Note: the PDK is modified. The flow below ran on IHP SG13G2 with a modified .lib file, in which the cells' delays, pin capacitances and power were randomly rescaled. The results are therefore not those of the original IHP SG13G2. The other PDK files (.lef, .gds, wire RC) are unchanged.

[src/rtl/tt_um_semis_uabc_diff_tx.sv]
// Differential UART-style byte transmitter: START, 8 data bits LSB first, even parity, STOP,
// with a selectable bit period and a TXP/TXN pair that idles at mark or floats to common-mode.
module tt_um_semis_uabc_diff_tx (
    input  logic       clk,
    input  logic       rst_n,
    input  logic       ena,
    input  logic [7:0] ui_in,
    input  logic [7:0] uio_in,
    output logic [7:0] uo_out,
    output logic [7:0] uio_out,
    output logic [7:0] uio_oe
);

    typedef enum logic [2:0] {
        IDLE   = 3'd0,
        START  = 3'd1,
        DATA   = 3'd2,
        PARITY = 3'd3,
        STOP   = 3'd4
    } state_t;

    state_t      state_q;
    logic [7:0]  data_q;
    logic [1:0]  div_sel_q;
    logic [5:0]  div_cnt_q;
    logic [2:0]  bit_cnt_q;
    logic        ret_q;
    logic        send_meta_q;
    logic        send_sync_q;
    logic        send_prev_q;
    logic        en_meta_q;
    logic        en_sync_q;
    logic        txp_q;
    logic        txn_q;
    logic        busy_q;
    logic        done_q;

    logic        send_edge_s;
    logic        bit_end_s;
    logic        line_bit_s;
    logic        unused_s;

    // Last divider count of a bit period for each DIVSEL code.
    function automatic logic [5:0] div_limit(input logic [1:0] sel);
        logic [5:0] lim;
        case (sel)
            2'b00:   lim = 6'd0;
            2'b01:   lim = 6'd3;
            2'b10:   lim = 6'd15;
            2'b11:   lim = 6'd63;
            default: lim = 6'd0;
        endcase
        return lim;
    endfunction

    function automatic logic even_parity8(input logic [7:0] d);
        return ^d;
    endfunction

    assign unused_s = &{1'b0, ena, uio_in[7:4]};

    // Two-flop synchronizers for SEND and TX_EN plus the SEND history flop for edge detection.
    always_ff @(posedge clk or negedge rst_n) begin
        if (!rst_n) begin
            send_meta_q <= 1'b0;
            send_sync_q <= 1'b0;
            send_prev_q <= 1'b0;
            en_meta_q   <= 1'b0;
            en_sync_q   <= 1'b0;
        end else begin
            send_meta_q <= uio_in[0];
            send_sync_q <= send_meta_q;
            send_prev_q <= send_sync_q;
            en_meta_q   <= uio_in[1];
            en_sync_q   <= en_meta_q;
        end
    end

    // Edge detect, bit-boundary detect and the line level the current state calls for.
    always_comb begin
        send_edge_s = send_sync_q & ~send_prev_q;
        bit_end_s   = (div_cnt_q == div_limit(div_sel_q));
        line_bit_s  = 1'b1;
        case (state_q)
            IDLE:    line_bit_s = 1'b1;
            START:   line_bit_s = 1'b0;
            DATA:    line_bit_s = data_q[bit_cnt_q];
            PARITY:  line_bit_s = even_parity8(data_q);
            STOP:    line_bit_s = 1'b1;
            default: line_bit_s = 1'b1;
        endcase
    end

    // Frame sequencer and registered line/status outputs.
    always_ff @(posedge clk or negedge rst_n) begin
        if (!rst_n) begin
            state_q   <= IDLE;
            data_q    <= 8'd0;
            div_sel_q <= 2'd0;
            div_cnt_q <= 6'd0;
            bit_cnt_q <= 3'd0;
            ret_q     <= 1'b0;
            txp_q     <= 1'b0;
            txn_q     <= 1'b0;
            busy_q    <= 1'b0;
            done_q    <= 1'b0;
        end else begin
            // Outputs follow the state held during the previous cycle; disable wins immediately.
            txp_q  <= en_sync_q & line_bit_s;
            txn_q  <= en_sync_q & ~line_bit_s;
            busy_q <= en_sync_q & (state_q != IDLE);
            done_q <= ret_q;
            ret_q  <= 1'b0;

            if ((state_q != IDLE) && !en_sync_q) begin
                state_q   <= IDLE;
                div_cnt_q <= 6'd0;
                bit_cnt_q <= 3'd0;
            end else begin
                case (state_q)
                    IDLE: begin
                        // ret_q marks the cycle right after STOP, where a new edge is dropped.
                        if (en_sync_q && send_edge_s && !ret_q) begin
                            data_q    <= ui_in;
                            div_sel_q <= uio_in[3:2];
                            div_cnt_q <= 6'd0;
                            bit_cnt_q <= 3'd0;
                            state_q   <= START;
                        end else begin
                            state_q <= IDLE;
                        end
                    end
                    START: begin
                        if (bit_end_s) begin
                            div_cnt_q <= 6'd0;
                            state_q   <= DATA;
                        end else begin
                            div_cnt_q <= div_cnt_q + 6'd1;
                        end
                    end
                    DATA: begin
                        if (bit_end_s) begin
                            div_cnt_q <= 6'd0;
                            if (bit_cnt_q == 3'd7) begin
                                bit_cnt_q <= 3'd0;
                                state_q   <= PARITY;
                            end else begin
                                bit_cnt_q <= bit_cnt_q + 3'd1;
                            end
                        end else begin
                            div_cnt_q <= div_cnt_q + 6'd1;
                        end
                    end
                    PARITY: begin
                        if (bit_end_s) begin
                            div_cnt_q <= 6'd0;
                            state_q   <= STOP;
                        end else begin
                            div_cnt_q <= div_cnt_q + 6'd1;
                        end
                    end
                    STOP: begin
                        if (bit_end_s) begin
                            div_cnt_q <= 6'd0;
                            ret_q     <= 1'b1;
                            state_q   <= IDLE;
                        end else begin
                            div_cnt_q <= div_cnt_q + 6'd1;
                        end
                    end
                    default: begin
                        state_q   <= IDLE;
                        div_cnt_q <= 6'd0;
                        bit_cnt_q <= 3'd0;
                    end
                endcase
            end
        end
    end

    assign uo_out  = {4'b0000, done_q, busy_q, txn_q, txp_q};
    assign uio_out = 8'h00;
    assign uio_oe  = 8'h00;

endmodule

[config.mk]
export PLATFORM = ihp-sg13g2
export DESIGN_NAME = tt_um_semis_uabc_diff_tx
export DESIGN_NICKNAME = d
export VERILOG_FILES = /design/src/rtl/tt_um_semis_uabc_diff_tx.sv
export SDC_FILE = /design/constraint.sdc
export NUM_CORES = 1
export LEC_CHECK = 0
export ABC_AREA = 1
export BUFFER_PORTS_ARGS = -buffer_cell sg13g2_buf_2
export CAP_MARGIN = 30
export CORE_ASPECT_RATIO = 1.4
export CORE_MARGIN = 24
export CORE_UTILIZATION = 55
export CTS_CLUSTER_SIZE = 4
export DETAILED_ROUTE_END_ITERATION = 7
export LIB_FILES = /design/modified/sg13g2_stdcell_typ_1p20V_25C.lib
export MAX_ROUTING_LAYER = Metal4
export PLACE_DENSITY = 0.88
export SYNTH_ARGS = -nofsm -noshare
export SYNTH_HDL_FRONTEND = slang
export SYNTH_SLANG_ARGS = --single-unit
[constraint.sdc]
create_clock -name clk -period 1.1 [get_ports clk]
set_clock_uncertainty 0.2 [all_clocks]
set_input_delay 0.165 -clock clk [delete_from_list [all_inputs] [get_ports clk]]
set_output_delay 0.165 -clock clk [all_outputs]
set_load 0.01 [all_outputs]
[ihp-sg13g2_excerpts/config.mk]
# Some lines of ihp-sg13g2/config.mk
# A value set with ?= is a default, which the design's own settings replace.
export DONT_USE_CELLS += \
sg13g2_lgcp_1 \
sg13g2_sighold \
sg13g2_slgcp_1 \
sg13g2_dfrbp_2
export MIN_ROUTING_LAYER    ?= Metal2
export MAX_ROUTING_LAYER    ?= Metal5
[ihp-sg13g2_excerpts/tech.lef]
# Some lines of ihp-sg13g2/lef/sg13g2_tech.lef
LAYER Metal1
  TYPE ROUTING ;
  DIRECTION HORIZONTAL ;
  PITCH 0.42 ;
  WIDTH 0.16 ;
END Metal1
LAYER Metal2
  TYPE ROUTING ;
  DIRECTION VERTICAL ;
  PITCH 0.48 ;
  WIDTH 0.20 ;
END Metal2
LAYER Metal3
  TYPE ROUTING ;
  DIRECTION HORIZONTAL ;
  PITCH 0.42 ;
  WIDTH 0.20 ;
END Metal3
LAYER Metal4
  TYPE ROUTING ;
  DIRECTION VERTICAL ;
  PITCH 0.48 ;
  WIDTH 0.20 ;
END Metal4
LAYER Metal5
  TYPE ROUTING ;
  DIRECTION HORIZONTAL ;
  PITCH 0.42 ;
  WIDTH 0.20 ;
END Metal5
# Some lines of ihp-sg13g2/lef/sg13g2_stdcell.lef
SITE CoreSite
  CLASS CORE ;
  SIZE 0.48 BY 3.78 ;
END CoreSite
[ihp-sg13g2_excerpts/setRC.tcl]
# Some lines of ihp-sg13g2/setRC.tcl
# kohm/um and pF/um, for estimates until the routed wires are extracted.
set_layer_rc -layer Metal2 -resistance 2.53519E-03 -capacitance 1.69121E-04
set_layer_rc -layer Metal3 -resistance 1.54329E-03 -capacitance 1.82832E-04
set_layer_rc -layer Metal4 -resistance 6.31424E-04 -capacitance 1.66454E-04
set_layer_rc -layer Metal5 -resistance 6.84051E-04 -capacitance 8.57431E-05
set_wire_rc -signal -resistance 2.07259E-03 -capacitance 1.73072E-04
set_wire_rc -clock -resistance 2.48603E-03 -capacitance 1.44812E-04
[ihp-sg13g2_excerpts/modified/cells.lib]
/* modified .lib (not the original values) */
/* An excerpt, not the whole library; the values are the modified ones that the flow read. It holds,
   for a selection of cell families, the type with the most instances after synthesis of the first
   run. It also covers part of the worst setup path after synthesis of the first run. Delay tables
   are given for some arcs of that path, cut to the rows and columns near its slews and loads. The
   other tables are samples, cut to their first index points. Other cells, attributes and tables are
   omitted. */
/* /design/modified/sg13g2_stdcell_typ_1p20V_25C.lib (modified) */
library (sg13g2_stdcell_typ_1p20V_25C) {
  delay_model : table_lookup;
  capacitive_load_unit (1,pf);
  leakage_power_unit : "1pW";
  time_unit : "1ns";
  voltage_unit : "1V";
  input_threshold_pct_fall : 50;
  input_threshold_pct_rise : 50;
  nom_voltage : 1.2;
  output_threshold_pct_fall : 50;
  output_threshold_pct_rise : 50;
  slew_lower_threshold_pct_fall : 20;
  slew_lower_threshold_pct_rise : 20;
  slew_upper_threshold_pct_fall : 80;
  slew_upper_threshold_pct_rise : 80;
  power_lut_template (POWER_7x7ds1) {
    variable_1 : input_transition_time;
    variable_2 : total_output_net_capacitance;
  }
  lu_table_template (TIMING_DELAY_7x7ds1) {
    variable_1 : input_net_transition;
    variable_2 : total_output_net_capacitance;
  }
  power_lut_template (passive_POWER_7x1ds1) {
    variable_1 : input_transition_time;
  }
  cell (sg13g2_a21oi_1) {
    area : 9.072;
    cell_leakage_power : 120.201;
    pin (Y) {
      direction : "output";
      function : "!((A1*A2)+B1)";
      timing () {
        related_pin : "A1";
        timing_sense : negative_unate;
        timing_type : combinational;
        cell_rise (TIMING_DELAY_7x7ds1) {
          index_1 ("0.0186, 0.0966, 0.174");
          index_2 ("0.001, 0.0234, 0.039");
          values ( \
            "0.0544158, 0.207295, 0.311734", \
            "0.0842714, 0.244948, 0.349878", \
            "0.100614, 0.276604, 0.38287" \
          );
        }
      }
    }
    pin (A1) {
      direction : "input";
      capacitance : 0.00298378;
    }
    pin (A2) {
      direction : "input";
      capacitance : 0.003019;
    }
    pin (B1) {
      direction : "input";
      capacitance : 0.00284951;
    }
  }
  cell (sg13g2_buf_1) {
    area : 7.2576;
    cell_leakage_power : 89.3568;
    pin (X) {
      direction : "output";
      function : "A";
      timing () {
        related_pin : "A";
        timing_sense : positive_unate;
        timing_type : combinational;
        cell_rise (TIMING_DELAY_7x7ds1) {
          index_1 ("0.0186, 0.0966");
          index_2 ("0.001, 0.0234");
          values ( \
            "0.0407547, 0.0945583", \
            "0.0680389, 0.122367" \
          );
        }
      }
      internal_power () {
        related_pin : "A";
        rise_power (POWER_7x7ds1) {
          index_1 ("0.0186, 0.0966");
          index_2 ("0.001, 0.0234");
          values ( \
            "0.00508583, 0.00545073", \
            "0.00484431, 0.00514341" \
          );
        }
      }
    }
    pin (A) {
      direction : "input";
      capacitance : 0.00181071;
    }
  }
  cell (sg13g2_dfrbpq_1) {
    area : 48.9888;
    cell_leakage_power : 556.462;
    pin (Q) {
      direction : "output";
      function : "IQ";
      timing () {
        related_pin : "CLK";
        timing_sense : non_unate;
        timing_type : rising_edge;
        cell_fall (TIMING_DELAY_7x7ds1) {
          index_1 ("0.0186, 0.0966");
          index_2 ("0.001, 0.0234, 0.039");
          values ( \
            "0.138857, 0.188206, 0.219358", \
            "0.172705, 0.222168, 0.253443" \
          );
        }
      }
    }
    pin (CLK) {
      direction : "input";
      capacitance : 0.00213265;
      internal_power () {
        rise_power (passive_POWER_7x1ds1) {
          index_1 ("0.0186, 0.0966");
          values ( \
            "0.00684902, 0.00660951" \
          );
        }
      }
    }
    pin (D) {
      direction : "input";
      capacitance : 0.00109311;
    }
    pin (RESET_B) {
      direction : "input";
      capacitance : 0.00391673;
    }
    ff (IQ,IQN) {
      clear : "RESET_B'";
      clocked_on : "CLK";
      next_state : "D";
    }
  }
  cell (sg13g2_inv_1) {
    area : 5.4432;
    cell_leakage_power : 66.1534;
    pin (Y) {
      direction : "output";
      function : "!(A)";
    }
    pin (A) {
      direction : "input";
      capacitance : 0.0026954;
    }
  }
  cell (sg13g2_inv_2) {
    area : 7.2576;
    pin (Y) {
      direction : "output";
      function : "!(A)";
      timing () {
        related_pin : "A";
        timing_sense : negative_unate;
        timing_type : combinational;
        cell_fall (TIMING_DELAY_7x7ds1) {
          index_1 ("0.0186, 0.0966, 0.174");
          index_2 ("0.001, 0.0468, 0.078");
          values ( \
            "0.0107277, 0.0444335, 0.0658167", \
            "0.0212152, 0.0726944, 0.0961248", \
            "0.0266366, 0.0937378, 0.121279" \
          );
        }
      }
    }
    pin (A) {
      direction : "input";
      capacitance : 0.00533439;
    }
  }
  cell (sg13g2_mux2_1) {
    area : 18.144;
    cell_leakage_power : 174.901;
    pin (X) {
      direction : "output";
      function : "(!S*A0)+(S*A1)";
      timing () {
        related_pin : "A0";
        timing_sense : positive_unate;
        timing_type : combinational;
        cell_rise (TIMING_DELAY_7x7ds1) {
          index_1 ("0.0186, 0.0966, 0.174");
          index_2 ("0.001, 0.0234");
          values ( \
            "0.074652, 0.141382", \
            "0.108209, 0.175254", \
            "0.131045, 0.198933" \
          );
        }
      }
    }
    pin (A0) {
      direction : "input";
      capacitance : 0.00280836;
    }
    pin (A1) {
      direction : "input";
      capacitance : 0.00291346;
    }
    pin (S) {
      direction : "input";
      capacitance : 0.00510081;
    }
  }
  cell (sg13g2_nand2_1) {
    area : 7.2576;
    cell_leakage_power : 59.3093;
    pin (Y) {
      direction : "output";
      function : "!(A*B)";
      timing () {
        related_pin : "A";
        timing_sense : negative_unate;
        timing_type : combinational;
        cell_rise (TIMING_DELAY_7x7ds1) {
          index_1 ("0.0186, 0.0966");
          index_2 ("0.001, 0.0234");
          values ( \
            "0.016357, 0.0625394", \
            "0.031468, 0.0932494" \
          );
        }
        cell_fall (TIMING_DELAY_7x7ds1) {
          index_1 ("0.0186, 0.0966, 0.174, 0.3294");
          index_2 ("0.001, 0.0234, 0.039");
          values ( \
            "0.0217075, 0.0893822, 0.135276", \
            "0.0381105, 0.119231, 0.165727", \
            "0.0473563, 0.144863, 0.194537", \
            "0.0600005, 0.185152, 0.243426" \
          );
        }
      }
      internal_power () {
        related_pin : "B";
        rise_power (POWER_7x7ds1) {
          index_1 ("0.0186, 0.0966, 0.174");
          index_2 ("0.001, 0.0234");
          values ( \
            "0.00136189, 0.00146489", \
            "0.00125538, 0.00136985", \
            "0.0013366, 0.0013268" \
          );
        }
      }
    }
    pin (A) {
      direction : "input";
      capacitance : 0.00242418;
    }
    pin (B) {
      direction : "input";
      capacitance : 0.00250162;
    }
  }
  cell (sg13g2_nand2_2) {
    area : 10.8864;
    pin (Y) {
      direction : "output";
      function : "!(A*B)";
      timing () {
        related_pin : "A";
        timing_sense : negative_unate;
        timing_type : combinational;
        cell_rise (TIMING_DELAY_7x7ds1) {
          index_1 ("0.0186, 0.0966, 0.174");
          index_2 ("0.001, 0.0468");
          values ( \
            "0.0147203, 0.062419", \
            "0.0280598, 0.0931334", \
            "0.0345051, 0.117333" \
          );
        }
        cell_fall (TIMING_DELAY_7x7ds1) {
          index_1 ("0.0186, 0.0966");
          index_2 ("0.001, 0.0468");
          values ( \
            "0.0199865, 0.0925106", \
            "0.0350382, 0.122317" \
          );
        }
      }
    }
    pin (A) {
      direction : "input";
      capacitance : 0.00469696;
    }
    pin (B) {
      direction : "input";
      capacitance : 0.00479903;
    }
  }
  cell (sg13g2_nor2_1) {
    area : 7.2576;
    cell_leakage_power : 65.5096;
    pin (Y) {
      direction : "output";
      function : "!(A+B)";
      timing () {
        related_pin : "A";
        timing_sense : negative_unate;
        timing_type : combinational;
        cell_rise (TIMING_DELAY_7x7ds1) {
          index_1 ("0.0186, 0.0966");
          index_2 ("0.001, 0.0234");
          values ( \
            "0.029783, 0.122771", \
            "0.0465835, 0.144868" \
          );
        }
      }
    }
    pin (A) {
      direction : "input";
      capacitance : 0.00331434;
    }
    pin (B) {
      direction : "input";
      capacitance : 0.00318178;
    }
  }
  cell (sg13g2_o21ai_1) {
    area : 9.072;
    cell_leakage_power : 97.5128;
    pin (Y) {
      direction : "output";
      function : "!((A1+A2)*B1)";
      timing () {
        related_pin : "A1";
        timing_sense : negative_unate;
        timing_type : combinational;
        cell_rise (TIMING_DELAY_7x7ds1) {
          index_1 ("0.0186, 0.0966, 0.174");
          index_2 ("0.001, 0.0234");
          values ( \
            "0.0775361, 0.259407", \
            "0.110604, 0.296997", \
            "0.132105, 0.329167" \
          );
        }
      }
    }
    pin (A1) {
      direction : "input";
      capacitance : 0.00242752;
    }
    pin (A2) {
      direction : "input";
      capacitance : 0.00240523;
    }
    pin (B1) {
      direction : "input";
      capacitance : 0.00231093;
    }
  }
  cell (sg13g2_tielo) {
    area : 7.2576;
    cell_leakage_power : 74.0454;
    pin (L_LO) {
      direction : "output";
      function : "0";
    }
  }
  cell (sg13g2_xnor2_1) {
    area : 14.5152;
    cell_leakage_power : 181.133;
    pin (Y) {
      direction : "output";
      function : "!(A^B)";
      timing () {
        related_pin : "A";
        timing_sense : non_unate;
        timing_type : combinational;
        cell_rise (TIMING_DELAY_7x7ds1) {
          index_1 ("0.0186, 0.0966, 0.174");
          index_2 ("0.001, 0.0234, 0.039");
          values ( \
            "0.0516763, 0.177094, 0.26253", \
            "0.0778409, 0.207654, 0.293435", \
            "0.0940948, 0.234049, 0.320571" \
          );
        }
      }
    }
    pin (A) {
      direction : "input";
      capacitance : 0.00522826;
    }
    pin (B) {
      direction : "input";
      capacitance : 0.00473213;
    }
  }
}
Results with the modified .lib:
## Yosys cells after proc, flatten, opt, wreduce, memory -nomap -nowiden

Cells that the tools add are included.

- Register bits after elaboration: 32
- Bits of input ports: 19
- Output and inout port bits: 24
- Logic and storage cells: 79

- Add/subtract/negate cells: 2
- Order comparisons: 1
- Equal/unequal tests: 16
- Mux-type cells: 24
- Bitwise gates (word level): 7
- Reduce and logical (&&, ||, !) cells: 14

Operators by type and width:

| kind | number |
|---|---|
| $mux W3 | 10 |
| $pmux W6 S4 | 1 |
| $mux W6 | 3 |
| $ne A3 B3 Y1 const B | 6 |
| $pmux W3 S5 | 1 |
| $pmux W6 S2 | 1 |
| $pmux W3 S3 | 1 |
| $reduce_xor A8 Y1 | 1 |
| $add A6 B1 Y6 const B | 1 |
| $eq A3 B2 Y1 const B | 2 |
| $eq A3 B3 Y1 const B | 2 |
| $eq A6 B6 Y1 | 1 |
| $reduce_and A3 Y1 | 2 |
| $mux W1 | 5 |
| $reduce_and A5 Y1 | 1 |
| $and A1 B1 Y1 | 4 |
| $eq A2 B2 Y1 const B | 2 |
| $lt A3 B4 Y1 const B | 1 |
| $reduce_or A4 Y1 | 1 |
| $add A3 B1 Y3 const B | 1 |
| $bmux W1 S3 | 1 |
| $eq A3 B1 Y1 const B | 1 |
| $logic_and A1 B1 Y1 | 3 |
| $logic_not A3 Y1 | 1 |
| 8 further kinds | 11 |

## Logic depth before layout (Yosys ltp)

Gate-level depths: netlist of the first run.

- Word-level depth: 7
- Gate-level depth with buffers: 12
- Mapped depth without buffers: 12

## Worst setup path after synthesis of the first run

Ideal clock, no wire load.

- Path kind: flip-flop to flip-flop
- Start: register state_q[1]
- End: register state_q[0]
- Setup time: 0.104 ns
- Arrival time: 0.554 ns
- Setup slack: 0.242 ns
- Stages on the path, launching flop included: 9
- Clock period less this slack: 0.858 ns
- Cell sequence: dfrbpq_1 -> o21ai_1 -> nand2_1 -> nand2_2 -> inv_2 -> nand2_2 -> nand2_2 -> nand2_1 -> nand2_1

- Cells in the longest elaborated chain, start to end: 4
- Elaborated cells on any way between the ends: 15
- Those cells by class: 9 x eq/ne; 2 x mux; 4 x reduce/logical

RTL lines:

| what | line | text |
|---|---|---|
| from (decl) | 22 | `state_t state_q;` |
| from (signal assigned) | 97 | `state_q <= IDLE;` |
| from (signal assigned) | 116 | `state_q <= IDLE;` |
| from (signal assigned) | 128 | `state_q <= START;` |
| $reduce_bool A3 Y1 | 115 | `if ((state_q != IDLE) && !en_sync_q) begin` |
| $logic_and A1 B1 Y1 | 115 |  |
| $ne A3 B3 Y1 (no source line) | n/a |  |
| $reduce_and A5 Y1 (no source line) | n/a |  |

Parallel ways exist; a longest one is shown, timed or not.
A chain may end at the register's enable or synchronous reset.

## Worst setup path after layout of the first run

- Start: register state_q[0]
- End: register data_q[1]

- Cells in the longest elaborated chain, start to end: 4
- Elaborated cells on any way between the ends: 5
- Those cells by class: 1 x bitwise; 4 x reduce/logical

RTL lines:

| what | line | text |
|---|---|---|
| $reduce_bool A3 Y1 | 115 |  |
| $logic_and A1 B1 Y1 | 115 |  |
| $not A1 Y1 (no source line) | n/a |  |
| $reduce_and A3 Y1 (no source line) * | n/a |  |
| to (signal assigned) | 124 | `data_q <= ui_in;` |
| to (decl) | 23 | `logic [7:0] data_q;` |

Every way passes the cells marked *; elsewhere a longest branch is shown, timed or not.

## Use of the excerpt's cells after synthesis of the first run

Cells by type:

| cell | number | total area (µm²) |
|---|---|---|
| nand2_1 | 72 | 522.5 |
| dfrbpq_1 | 32 | 1567.6 |
| inv_1 | 29 | 157.9 |
| buf_1 | 24 | 174.2 |
| nor2_1 | 22 | 159.7 |
| nand2_2 | 7 | 76.2 |
| o21ai_1 | 6 | 54.4 |
| mux2_1 | 5 | 90.7 |
| a21oi_1 | 5 | 45.4 |
| xnor2_1 | 3 | 43.5 |
| inv_2 | 2 | 14.5 |
| tielo | 1 | 7.3 |
| other types (11) | 31 | 317.5 |
| total | 239 | 3231.4 |

## Worst setup path after synthesis of the first run, arc by arc

Ideal clock, no wire load.

- Path kind: flip-flop to flip-flop
- Launch clock arrival: 0.0000 ns

Arc by arc:

| cell | arc | transitions | slew at the input (ns) | output load (pF) | cell delay (ns) | output arrival (ns) |
|---|---|---|---|---|---|---|
| dfrbpq_1 | CLK->Q | rise->fall | 0.0000 | 0.0208 | 0.1745 | 0.1745 |
| o21ai_1 | A1->Y | fall->rise | 0.0642 | 0.0090 | 0.1627 | 0.3371 |
| nand2_1 | A->Y | rise->fall | 0.1495 | 0.0046 | 0.0594 | 0.3965 |
| nand2_2 | A->Y | fall->rise | 0.0442 | 0.0080 | 0.0272 | 0.4237 |
| inv_2 | A->Y | rise->fall | 0.0260 | 0.0094 | 0.0182 | 0.4419 |
| nand2_2 | A->Y | fall->rise | 0.0135 | 0.0173 | 0.0304 | 0.4724 |
| nand2_2 | A->Y | rise->fall | 0.0385 | 0.0072 | 0.0341 | 0.5065 |
| nand2_1 | A->Y | fall->rise | 0.0411 | 0.0025 | 0.0240 | 0.5305 |
| nand2_1 | A->Y | rise->fall | 0.0244 | 0.0011 | 0.0232 | 0.5537 |

- Arrival time: 0.5537 ns
- Data required time: 0.7956 ns
- Setup slack: 0.2419 ns

Results with the modified .lib:
==> impl_metrics.xml, run 1 <==
<?xml version="1.0" encoding="UTF-8"?>
<metrics>
  <group name="clocking">
    <metric name="worstSkewPairLatency" unit="ps">160</metric>
    <metric name="cts.hold.buffers_added" unit="">17</metric>
    <metric name="total_number_of_clock_tree_sinks" unit="">32</metric>
    <metric name="clkSlewWorstSetupHoldPaths" unit="ps">30</metric>
    <metric name="max_buffers_root_to_sink" unit="">2</metric>
    <metric name="ctsHtreeMaxLevel" unit="">3</metric>
    <metric name="post_cts_setup_bufs" unit="">0</metric>
    <metric name="cts.root.buffer_cell" unit="">sg13g2_buf_4</metric>
    <metric name="cts-resized-gates" unit="">0</metric>
    <metric name="cts_buffers" unit="">9</metric>
    <metric name="tritoncts" unit="">built</metric>
  </group>
  <group name="floorplan">
    <metric name="floorplan.tapcells" unit="">0</metric>
    <metric name="die-area" unit="sq um">15600</metric>
    <metric name="initial_cell_density_of_the_core" unit="%">57.8</metric>
    <metric name="core-area" unit="sq um">5590</metric>
    <metric name="fp.dieW" unit="um">113</metric>
    <metric name="num_io_pins" unit="">43</metric>
    <metric name="num_rows" unit="">23</metric>
    <metric name="fp.dieH" unit="um">139</metric>
  </group>
  <group name="drt">
    <metric name="vias_per_cell" unit="">4.96</metric>
    <metric name="routed_wl" unit="mm">5.35</metric>
    <metric name="wl_per_cell" unit="um">18.8</metric>
    <metric name="ant_nets" unit="">0</metric>
    <metric name="vias" unit="">1409</metric>
    <metric name="remaining_drc_errors" unit="">0</metric>
    <metric name="initialDrtViolationCount" unit="">86</metric>
    <metric name="detail_route.first_pass.iterations" unit="">4</metric>
  </group>
  <group name="timing">
    <metric name="max-slew-margin-rel" unit="%">90.2</metric>
    <metric name="final.period_utilization" unit="%">88.9</metric>
    <metric name="finalCriticalPeriod" unit="ps">977</metric>
    <metric name="hold_viol_final" unit="">0</metric>
    <metric name="max_freq" unit="MHz">1020</metric>
    <metric name="setup_repair_after_global_routing_missed_its_margin" unit="">false</metric>
    <metric name="setup_violations" unit="">0</metric>
    <metric name="fanout_violations" unit="">0</metric>
    <metric name="drv_slew" unit="">0</metric>
    <metric name="max_slew.worst_pin.slew" unit="ps">245</metric>
    <metric name="fin_setup_tns" unit="ps">0</metric>
  </group>
  <group name="yosys">
    <metric name="yosysUniqueCellTypes" unit="">23</metric>
    <metric name="netlist_instances" unit="">239</metric>
    <metric name="yosys_reg_bits" unit="">32</metric>
    <metric name="leading_cell_types_by_total_area_after_synthesis" unit="">sg13g2_dfrbpq_1 (49%), sg13g2_nand2_1 (16%), sg13g2_buf_1 (5.4%)</metric>
    <metric name="synth_top_area_cell" unit="">sg13g2_dfrbpq_1</metric>
    <metric name="syn-cell-area" unit="sq um">3230</metric>
    <metric name="synth_area_per_cell" unit="sq um">13.5</metric>
    <metric name="seq_area_frac_synth" unit="%">48.5</metric>
    <metric name="synth_top_cell_area_share" unit="%">48.5</metric>
    <metric name="dominantRegCellSynth" unit="">sg13g2_dfrbpq_1</metric>
    <metric name="synthesis.yosys.warnings" unit="">1</metric>
  </group>
  <group name="finish">
    <metric name="final_nets" unit="">305</metric>
    <metric name="insertedDiodeCount" unit="">0</metric>
    <metric name="most-common-layout-cells" unit="">sg13g2_nand2_1 (72), sg13g2_dfrbpq_1 (32), sg13g2_inv_1 (29)</metric>
    <metric name="final_cell_count_no_fill" unit="">284</metric>
    <metric name="finalInstanceArea" unit="sq um">3800</metric>
    <metric name="drive_gt1_share" unit="%">14.4</metric>
    <metric name="area_delta_synth_final" unit="%">17.5</metric>
    <metric name="most_common_cell_after_layout_fill_and_taps_aside" unit="">sg13g2_nand2_1</metric>
  </group>
  <group name="critical_path">
    <metric name="worst_setup_path_start_kind" unit="">flip-flop</metric>
    <metric name="timing.critical_path.arrival" unit="ps">840</metric>
    <metric name="end_kind" unit="">flip-flop</metric>
    <metric name="critical_path_peak_fanout" unit="">7</metric>
    <metric name="cp.buffers_inverters" unit="">1</metric>
    <metric name="critPathKind" unit="">reg2reg</metric>
    <metric name="critPathSlowestCell" unit="">sg13g2_dfrbpq_1</metric>
    <metric name="crit_chain" unit="">nor3_1 -&gt; nand2_2 -&gt; buf_2 -&gt; mux2_1</metric>
    <metric name="cp_data_required_time" unit="ps">960</metric>
    <metric name="slowest_delay" unit="ps">210</metric>
    <metric name="worst_path_dominant_cell_family" unit="">simple AND/OR/NAND/NOR gates</metric>
  </group>
  <group name="flow_run">
    <metric name="drv.max_cap_violation_count" unit="">0</metric>
  </group>
  <group name="pwr">
    <metric name="p_comb_share" unit="%">32.9</metric>
    <metric name="sw_frac_of_total" unit="%">34.2</metric>
    <metric name="net-switching-power" unit="uW">959</metric>
    <metric name="internal_power" unit="mW">1.85</metric>
    <metric name="pwr-share-seq" unit="%">50.0</metric>
    <metric name="p_leak" unit="nW">146</metric>
    <metric name="post_route_total_power" unit="mW">2.81</metric>
    <metric name="power_density" unit="nW/um^2">739</metric>
    <metric name="power.share.clock" unit="%">17.2</metric>
    <metric name="vdd_drop_max" unit="V">0.00788</metric>
  </group>
  <group name="global_routing">
    <metric name="metal4_capacity_usage_during_global_routing" unit="%">0</metric>
    <metric name="gr-usage-all-layers" unit="%">7.29</metric>
    <metric name="grtUsagemetal3" unit="%">6.89</metric>
    <metric name="number_of_antenna_violations_at_the_first_check_in_global_routing" unit="">0</metric>
    <metric name="grt.overflow.total" unit="">0</metric>
    <metric name="grt_first_pass_wirelength" unit="mm">8.83</metric>
    <metric name="busiest_layer" unit="">Metal2</metric>
    <metric name="grt_pass1_vias" unit="">1407</metric>
    <metric name="grt_max_degree" unit="">9</metric>
    <metric name="metal2_layer_usage_reported_by_global_route" unit="%">15.1</metric>
  </group>
  <group name="placement">
    <metric name="port-buffer-count" unit="">17</metric>
    <metric name="placed_area" unit="sq um">3390</metric>
    <metric name="dpl.cell_count" unit="">258</metric>
    <metric name="place_congestion" unit="">0.602</metric>
    <metric name="dp_hpwl" unit="mm">4.05</metric>
  </group>
  <group name="min_path">
    <metric name="holdCritPathClass" unit="">reg2reg</metric>
  </group>
  <group name="status">
    <metric name="outcome" unit="">finished clean</metric>
  </group>
</metrics>
## registers in the layout, summed over array words and instances, names as in the netlist, 2 cells and up
register	flops
div_cnt_q	6
div_sel_q	2
state_q	3
data_q	8
bit_cnt_q	3
## final cells by class
class                   instances  area, sq um
repair buffers                 42          494
fillers                       313         1800
clock buffers                   9          131
inverters                      32          183
tie cells                      20          145
flip-flops and latches         32         1570
multi-input cells             149         1280
## synth_stat cells, types with 5 or more instances
cell type        number
sg13g2_o21ai_1        6
sg13g2_nor3_1         6
sg13g2_buf_1         24
sg13g2_nand3_1       14
sg13g2_mux2_1         5
sg13g2_nand2_1       72
sg13g2_nand2_2        7
sg13g2_a21oi_1        5
sg13g2_nor2_1        22
sg13g2_inv_1         29
sg13g2_dfrbpq_1      32
## worst paths after layout
| path | slack, ps | end | from | cells after the start |
|---|---|---|---|---|
| hold reg to reg | 60 | div_cnt_q[0]$_DFFE_PN0P_ | div_cnt_q[0]$_DFFE_PN0P_ | 2 |
| min in group asynchronous | 270 | bit_cnt_q[2]$_DFFE_PN0P_ | rst_n | 2 |
| max in group asynchronous | 230 | data_q[3]$_DFFE_PN0P_ | rst_n | 3 |
| setup / recovery | 120 | data_q[1]$_DFFE_PN0P_ | state_q[0]$_DFFE_PN0P_ | 4 |
| hold / removal | 60 | div_cnt_q[0]$_DFFE_PN0P_ | div_cnt_q[0]$_DFFE_PN0P_ | 2 |
| setup reg to reg | 120 | data_q[1]$_DFFE_PN0P_ | state_q[0]$_DFFE_PN0P_ | 4 |
## power groups by stage
| stage | clock [mW] | combinational, mW | sequential, mW |
|---|---|---|---|
| after floorplan | 0 | 0.700 | 1.36 |
| after detailed placement | 0 | 0.882 | 1.41 |
| after CTS | 0.503 | 0.916 | 1.40 |
| after global routing | 0.560 | 1.09 | 1.43 |
| final | 0.481 | 0.922 | 1.40 |
| after global placement | 0 | 0.839 | 1.41 |
## metrics by stage
stage	worst slack (ps)	hold WS (ps)	util, %
after detailed placement	120	-35.6	60.6
after global routing	57.0	75.2	67.9
after CTS	113	57.0	67.9
final	123	57.2	67.9
after global placement	147	-35.8	60.6
after floorplan	242	-36.2	-
## layer usage
| metal | up-vias | routed length, um |
|---|---|---|
| Metal1 | 809 | - |
| Metal2 | 580 | 3240 |
| Metal3 | 20 | 1930 |
| Metal4 | 0 | 183 |
| Metal5 | - | 0 |
## tightest hold or removal path: cells and delay by family (launching register included)
family / cells / cell delay (ps)
flip-flops: 1 / 170
AND/OR/NAND/NOR: 2 / 60
## kinds of logic (layout without fill, tap and decap cells)
| family | Yosys count | count (layout) | share of synthesized area (%) |
|---|---|---|---|
| DFF | 32 | 32 | 48.5 |
| AOI/OAI and AO/OA | 11 | 11 | 3.09 |
| other | 1 | 20 | 0.225 |
| buffers and inverters | 57 | 83 | 11.8 |
| xor gates and xnor gates | 4 | 4 | 1.80 |
| and+or+nand+nor | 129 | 129 | 31.8 |
| muxes | 5 | 5 | 2.81 |
No activity file was read; power rests on OpenSTA's default activity.
==> run 2, diff against run 1 <==
clock period = 0.97 ns   (was 1.1 ns; I/O delays follow)
Results with the modified .lib:
==> impl_metrics.xml, run 2 (synthesis results as in run 1) <==
<?xml version="1.0" encoding="UTF-8"?>
<metrics>
  <group name="status">
    <metric name="outcome" unit="">finished clean</metric>
  </group>
  <group name="drt">
    <metric name="initialDrtViolationCount" unit="">89</metric>
    <metric name="detail_route.first_pass.iterations" unit="">4</metric>
    <metric name="vias" unit="">1468</metric>
    <metric name="routed_wl" unit="mm">5.49</metric>
    <metric name="wl_per_cell" unit="um">18.7</metric>
    <metric name="vias_per_cell" unit="">4.99</metric>
    <metric name="remaining_drc_errors" unit="">0</metric>
    <metric name="ant_nets" unit="">0</metric>
  </group>
  <group name="timing">
    <metric name="max_freq" unit="MHz">1090</metric>
    <metric name="fin_setup_tns" unit="ps">0</metric>
    <metric name="max_slew.worst_pin.slew" unit="ps">150</metric>
    <metric name="max-slew-margin-rel" unit="%">94.0</metric>
    <metric name="fanout_violations" unit="">0</metric>
    <metric name="hold_viol_final" unit="">0</metric>
    <metric name="setup_violations" unit="">0</metric>
    <metric name="setup_repair_after_global_routing_missed_its_margin" unit="">false</metric>
    <metric name="finalCriticalPeriod" unit="ps">920</metric>
    <metric name="final.period_utilization" unit="%">94.9</metric>
    <metric name="drv_slew" unit="">0</metric>
  </group>
  <group name="pwr">
    <metric name="power.share.clock" unit="%">16.7</metric>
    <metric name="net-switching-power" unit="mW">1.12</metric>
    <metric name="pwr-share-seq" unit="%">48.9</metric>
    <metric name="p_comb_share" unit="%">34.3</metric>
    <metric name="p_leak" unit="nW">143</metric>
    <metric name="post_route_total_power" unit="mW">3.25</metric>
    <metric name="vdd_drop_max" unit="V">0.00662</metric>
    <metric name="internal_power" unit="mW">2.13</metric>
    <metric name="sw_frac_of_total" unit="%">34.4</metric>
    <metric name="power_density" unit="nW/um^2">837</metric>
  </group>
  <group name="global_routing">
    <metric name="grt_pass1_vias" unit="">1489</metric>
    <metric name="grt.overflow.total" unit="">0</metric>
    <metric name="grt_first_pass_wirelength" unit="mm">9.07</metric>
    <metric name="gr-usage-all-layers" unit="%">7.39</metric>
    <metric name="number_of_antenna_violations_at_the_first_check_in_global_routing" unit="">0</metric>
    <metric name="grt_max_degree" unit="">9</metric>
  </group>
  <group name="clocking">
    <metric name="worstSkewPairLatency" unit="ps">160</metric>
    <metric name="max_buffers_root_to_sink" unit="">2</metric>
    <metric name="cts.root.buffer_cell" unit="">sg13g2_buf_4</metric>
    <metric name="cts_buffers" unit="">9</metric>
    <metric name="clkSlewWorstSetupHoldPaths" unit="ps">30</metric>
    <metric name="tritoncts" unit="">built</metric>
    <metric name="ctsHtreeMaxLevel" unit="">3</metric>
    <metric name="total_number_of_clock_tree_sinks" unit="">32</metric>
  </group>
  <group name="floorplan">
    <metric name="num_io_pins" unit="">43</metric>
    <metric name="core-area" unit="sq um">5590</metric>
    <metric name="num_rows" unit="">23</metric>
    <metric name="die-area" unit="sq um">15600</metric>
    <metric name="fp.dieH" unit="um">139</metric>
    <metric name="initial_cell_density_of_the_core" unit="%">57.8</metric>
    <metric name="fp.dieW" unit="um">113</metric>
    <metric name="floorplan.tapcells" unit="">0</metric>
  </group>
  <group name="placement">
    <metric name="placed_area" unit="sq um">3440</metric>
    <metric name="dp_hpwl" unit="mm">4.29</metric>
    <metric name="place_congestion" unit="">0.603</metric>
    <metric name="port-buffer-count" unit="">17</metric>
  </group>
  <group name="flow_run">
    <metric name="drv.max_cap_violation_count" unit="">0</metric>
  </group>
  <group name="finish">
    <metric name="max_reg_flops" unit="">8</metric>
    <metric name="final_nets" unit="">315</metric>
    <metric name="biggestRegsByFlops" unit="">data_q x8, div_cnt_q x6</metric>
    <metric name="largest-register" unit="">data_q</metric>
    <metric name="drive_gt1_share" unit="%">15.6</metric>
    <metric name="most_common_cell_after_layout_fill_and_taps_aside" unit="">sg13g2_nand2_1</metric>
    <metric name="area_delta_synth_final" unit="%">20.2</metric>
    <metric name="finalInstanceArea" unit="sq um">3880</metric>
    <metric name="final.fill_count" unit="">288</metric>
    <metric name="most-common-layout-cells" unit="">sg13g2_nand2_1 (71), sg13g2_inv_1 (29), sg13g2_dfrbpq_1 (29)</metric>
    <metric name="insertedDiodeCount" unit="">0</metric>
  </group>
  <group name="critical_path">
    <metric name="critPathKind" unit="">reg2reg</metric>
    <metric name="end_kind" unit="">flip-flop</metric>
    <metric name="worst_setup_path_start_kind" unit="">flip-flop</metric>
    <metric name="critical_path_peak_fanout" unit="">6</metric>
    <metric name="reg2reg_setup_slack" unit="ps">50</metric>
    <metric name="cp_data_required_time" unit="ps">830</metric>
    <metric name="timing.critical_path.arrival" unit="ps">780</metric>
  </group>
  <group name="min_path">
    <metric name="holdCritPathClass" unit="">reg2reg</metric>
  </group>
</metrics>
[run 2: cell types whose count changed in the layout (fill, tap and decap cells not counted), sizes merged]
cell and delta:
buf +10
[run 2: routing by layer]
metal | wire length [um] | global-route usage [%] | share of wire [%] | vias to the layer above
Metal1 | - | - | - | 826
Metal5 | 0 | - | 0 | -
Metal2 | 3390 | 15.0 | 62 | 602
Metal3 | 1940 | 7.24 | 35 | 40
Metal4 | 169 | 0 | 3.1 | 0
[run 2: power by group through the flow]
stage               clock (mW)  sequential (mW)  combinational [mW]
floorplan                    0             1.55               0.793
global placement             0             1.58               0.991
detailed placement           0             1.59                1.04
CTS                      0.557             1.59                1.08
global route             0.619             1.63                1.31
finish                   0.544             1.59                1.12
[run 2: layout make-up]
cell class              instances  area (sq um)  area share, %
flip-flops and latches         32          1570           40.5
inverters                      32           183           4.72
multi-input cells             149          1290           33.1
clock buffers                   9           131           3.36
tie cells                      20           145           3.74
repair buffers                 52           566           14.6
[run 2: timing repair]
item / 4_1_cts / 5_1_grt
hold buffers: 17 / 0
gates resized for setup: 0 / 5
setup buffers: 0 / 3
hold endpoints to repair: 19 / 0
setup endpoints to repair: 0 / 19
[run 2: metrics by stage]
stage / instances / hold WS, ps / utilization (%) / worst slack, ps
after floorplan: 258 / -36.2 / - / 112
after global placement: 265 / -35.4 / 61.5 / 46.1
after detailed placement: 265 / -35.6 / 61.5 / 20.9
after CTS: 291 / 56.2 / 68.8 / 10.0
after global routing: 294 / 77.0 / 69.5 / 3.34
final: 294 / 57.9 / 69.5 / 49.6
[run 2: final timing paths]
check,from,end,cells after the start
setup / recovery,state_q[2]$_DFFE_PN0P_,div_cnt_q[0]$_DFFE_PN0P_,10
hold / removal,div_cnt_q[4]$_DFFE_PN0P_,div_cnt_q[4]$_DFFE_PN0P_,2
setup reg to reg,state_q[2]$_DFFE_PN0P_,div_cnt_q[0]$_DFFE_PN0P_,10
hold reg to reg,div_cnt_q[4]$_DFFE_PN0P_,div_cnt_q[4]$_DFFE_PN0P_,2
max in group asynchronous,rst_n,div_cnt_q[1]$_DFFE_PN0P_,3
min in group asynchronous,rst_n,bit_cnt_q[0]$_DFFE_PN0P_,2
[run 2: worst max-delay path, cell delays in order, from the launching register on]
cell and delay [ps]:
sg13g2_dfrbpq_2 190, sg13g2_buf_1 70, sg13g2_inv_1 20, sg13g2_o21ai_1 60, sg13g2_nand2_1 40, sg13g2_nand2_2 30
sg13g2_inv_2 30, sg13g2_nand2_2 70, sg13g2_inv_1 40, sg13g2_nand2_1 40, sg13g2_nand2_1 20
==> run 3, diff against run 2 <==
RECOVER_POWER = 50   (was default)
Results with the modified .lib:
==> impl_metrics.xml, run 3 (synthesis results as in run 1) <==
<?xml version="1.0" encoding="UTF-8"?>
<metrics>
  <group name="finish">
    <metric name="area_delta_synth_final" unit="%">19.9</metric>
    <metric name="most_common_cell_after_layout_fill_and_taps_aside" unit="">sg13g2_nand2_1</metric>
    <metric name="insertedDiodeCount" unit="">0</metric>
    <metric name="most-common-layout-cells" unit="">sg13g2_nand2_1 (71), sg13g2_inv_1 (29), sg13g2_dfrbpq_1 (29)</metric>
    <metric name="final.fill_count" unit="">289</metric>
    <metric name="final_nets" unit="">315</metric>
    <metric name="biggestRegsByFlops" unit="">data_q x8, div_cnt_q x6</metric>
    <metric name="largest-register" unit="">data_q</metric>
    <metric name="max_reg_flops" unit="">8</metric>
    <metric name="drive_gt1_share" unit="%">13.9</metric>
    <metric name="postLayoutCoreUtil" unit="%">69.3</metric>
  </group>
  <group name="timing">
    <metric name="max-slew-margin-rel" unit="%">94.0</metric>
    <metric name="setup_violations" unit="">0</metric>
    <metric name="drv_slew" unit="">0</metric>
    <metric name="final_critical_path_setup_slack" unit="ps">49.6</metric>
    <metric name="finalCriticalPeriod" unit="ps">920</metric>
    <metric name="final.hold.worst_slack" unit="ps">57.9</metric>
    <metric name="hold_viol_final" unit="">0</metric>
    <metric name="fanout_violations" unit="">0</metric>
    <metric name="final.period_utilization" unit="%">94.9</metric>
    <metric name="max_freq" unit="MHz">1090</metric>
    <metric name="setup_repair_after_global_routing_missed_its_margin" unit="">false</metric>
    <metric name="max_slew.worst_pin.slew" unit="ps">150</metric>
    <metric name="fin_setup_tns" unit="ps">0</metric>
  </group>
  <group name="floorplan">
    <metric name="fp.dieH" unit="um">139</metric>
    <metric name="floorplan.tapcells" unit="">0</metric>
    <metric name="num_io_pins" unit="">43</metric>
    <metric name="initial_cell_density_of_the_core" unit="%">57.8</metric>
    <metric name="core-area" unit="sq um">5590</metric>
    <metric name="fp.dieW" unit="um">113</metric>
    <metric name="num_rows" unit="">23</metric>
    <metric name="die-area" unit="sq um">15600</metric>
  </group>
  <group name="critical_path">
    <metric name="critical_path_peak_fanout" unit="">6</metric>
    <metric name="timing.critical_path.arrival" unit="ps">780</metric>
    <metric name="critPathKind" unit="">reg2reg</metric>
    <metric name="cp_data_required_time" unit="ps">830</metric>
    <metric name="critPathSlowestCell" unit="">sg13g2_dfrbpq_2</metric>
    <metric name="crit_chain" unit="">buf_1 -&gt; inv_1 -&gt; o21ai_1 -&gt; nand2_1 -&gt; nand2_2 -&gt; inv_2 -&gt; nand2_2 -&gt; inv_1 -&gt; nand2_1 -&gt; nand2_1</metric>
    <metric name="worst_setup_path_start_kind" unit="">flip-flop</metric>
    <metric name="critPathMostFrequentCell" unit="">sg13g2_nand2_1</metric>
    <metric name="slowest_delay" unit="ps">190</metric>
    <metric name="end_kind" unit="">flip-flop</metric>
  </group>
  <group name="drt">
    <metric name="remaining_drc_errors" unit="">0</metric>
    <metric name="wl_metal2" unit="mm">3.38</metric>
    <metric name="routed_wl" unit="mm">5.49</metric>
    <metric name="vias" unit="">1470</metric>
    <metric name="initialDrtViolationCount" unit="">87</metric>
    <metric name="wl_per_cell" unit="um">18.7</metric>
    <metric name="detail_route.first_pass.iterations" unit="">4</metric>
    <metric name="wl_metal4" unit="um">169</metric>
    <metric name="ant_nets" unit="">0</metric>
    <metric name="vias_per_cell" unit="">5.00</metric>
    <metric name="detailroute.wirelength.metal3" unit="mm">1.94</metric>
  </group>
  <group name="min_path">
    <metric name="holdCritPathClass" unit="">reg2reg</metric>
  </group>
  <group name="global_routing">
    <metric name="busiest_layer" unit="">Metal2</metric>
    <metric name="grt_max_degree" unit="">9</metric>
    <metric name="number_of_antenna_violations_at_the_first_check_in_global_routing" unit="">0</metric>
    <metric name="grt.overflow.total" unit="">0</metric>
    <metric name="grt_pass1_vias" unit="">1489</metric>
    <metric name="grtUsagemetal3" unit="%">7.24</metric>
    <metric name="metal2_layer_usage_reported_by_global_route" unit="%">15.0</metric>
    <metric name="metal4_capacity_usage_during_global_routing" unit="%">0</metric>
    <metric name="grt_first_pass_wirelength" unit="mm">9.07</metric>
    <metric name="gr-usage-all-layers" unit="%">7.39</metric>
  </group>
  <group name="clocking">
    <metric name="cts.root.buffer_cell" unit="">sg13g2_buf_4</metric>
    <metric name="cts_buffers" unit="">9</metric>
    <metric name="worstSkewPairLatency" unit="ps">160</metric>
    <metric name="max_buffers_root_to_sink" unit="">2</metric>
    <metric name="ctsHtreeMaxLevel" unit="">3</metric>
    <metric name="tritoncts" unit="">built</metric>
    <metric name="clkSlewWorstSetupHoldPaths" unit="ps">30</metric>
    <metric name="total_number_of_clock_tree_sinks" unit="">32</metric>
  </group>
  <group name="pwr">
    <metric name="p_leak" unit="nW">144</metric>
    <metric name="vdd_drop_max" unit="V">0.00662</metric>
    <metric name="power_density" unit="nW/um^2">837</metric>
    <metric name="post_route_total_power" unit="mW">3.24</metric>
  </group>
  <group name="placement">
    <metric name="dpl_worst_slack" unit="ps">20.9</metric>
    <metric name="dp_hpwl" unit="mm">4.29</metric>
    <metric name="port-buffer-count" unit="">17</metric>
    <metric name="place_congestion" unit="">0.603</metric>
  </group>
  <group name="flow_run">
    <metric name="drv.max_cap_violation_count" unit="">0</metric>
  </group>
  <group name="status">
    <metric name="outcome" unit="">finished clean</metric>
  </group>
</metrics>
-- run 3: cell count changes in the layout (fill, tap and decap cells not counted) --
cell	delta
sg13g2_buf_1	+5
sg13g2_buf_2	-5
-- run 3: stage by stage --
stage / cell area, sq um / cells
2_1_floorplan: 3370 / 258
3_3_place_gp: 3440 / 265
3_5_place_dp: 3440 / 265
4_1_cts: 3850 / 291
5_1_grt: 3880 / 294
6_report: 3880 / 294
-- run 3: where the power goes --
group          total (mW)  internal (mW)  switching (mW)
Clock               0.544          0.301           0.244
Sequential           1.59           1.41           0.184
Combinational        1.11          0.416           0.693
Total                3.24           2.12            1.12
-- run 3: critical path, delay by kind of cell, from the launching register on --
kind,cells,cell delay [ps]
compound gates,1,60
buf+inv,4,160
flops,1,190
simple gates,5,200
-- run 3: cell type report --
type                            count  area (sq um)  share of cell area [%]
Timing Repair Buffer               52           557                    14.4
Sequential cell                    32          1570                    40.6
Multi-Input combinational cell    149          1290                    33.2
Clock buffer                        9           131                    3.37
Tie cell                           20           145                    3.75
Inverter                           32           183                    4.73
-- run 3: per-layer routing --
layer   vias up  share of wire (%)
Metal1      826                  -
Metal2      604                 62
Metal3       40                 35
Metal4        0                3.1
Metal5        -                  0
-- run 3: final timing paths --
kind                                           from                        to  slack [ps]  depth (start not counted)
max                          state_q[2]$_DFFE_PN0P_  div_cnt_q[0]$_DFFE_PN0P_          50                         10
min                        div_cnt_q[4]$_DFFE_PN0P_  div_cnt_q[4]$_DFFE_PN0P_          60                          2
max reg2reg                  state_q[2]$_DFFE_PN0P_  div_cnt_q[0]$_DFFE_PN0P_          50                         10
min reg2reg                div_cnt_q[4]$_DFFE_PN0P_  div_cnt_q[4]$_DFFE_PN0P_          60                          2
max in group asynchronous                     rst_n  div_cnt_q[1]$_DFFE_PN0P_          60                          3
min in group asynchronous                     rst_n  bit_cnt_q[0]$_DFFE_PN0P_         310                          2
-- run 3: repair_timing --
item,in CTS,in global routing
endpoints found under the setup margin,0,19
setup buffers,0,3
hold buffers,17,0
endpoints found under the hold margin,19,0
gates resized for setup,0,5
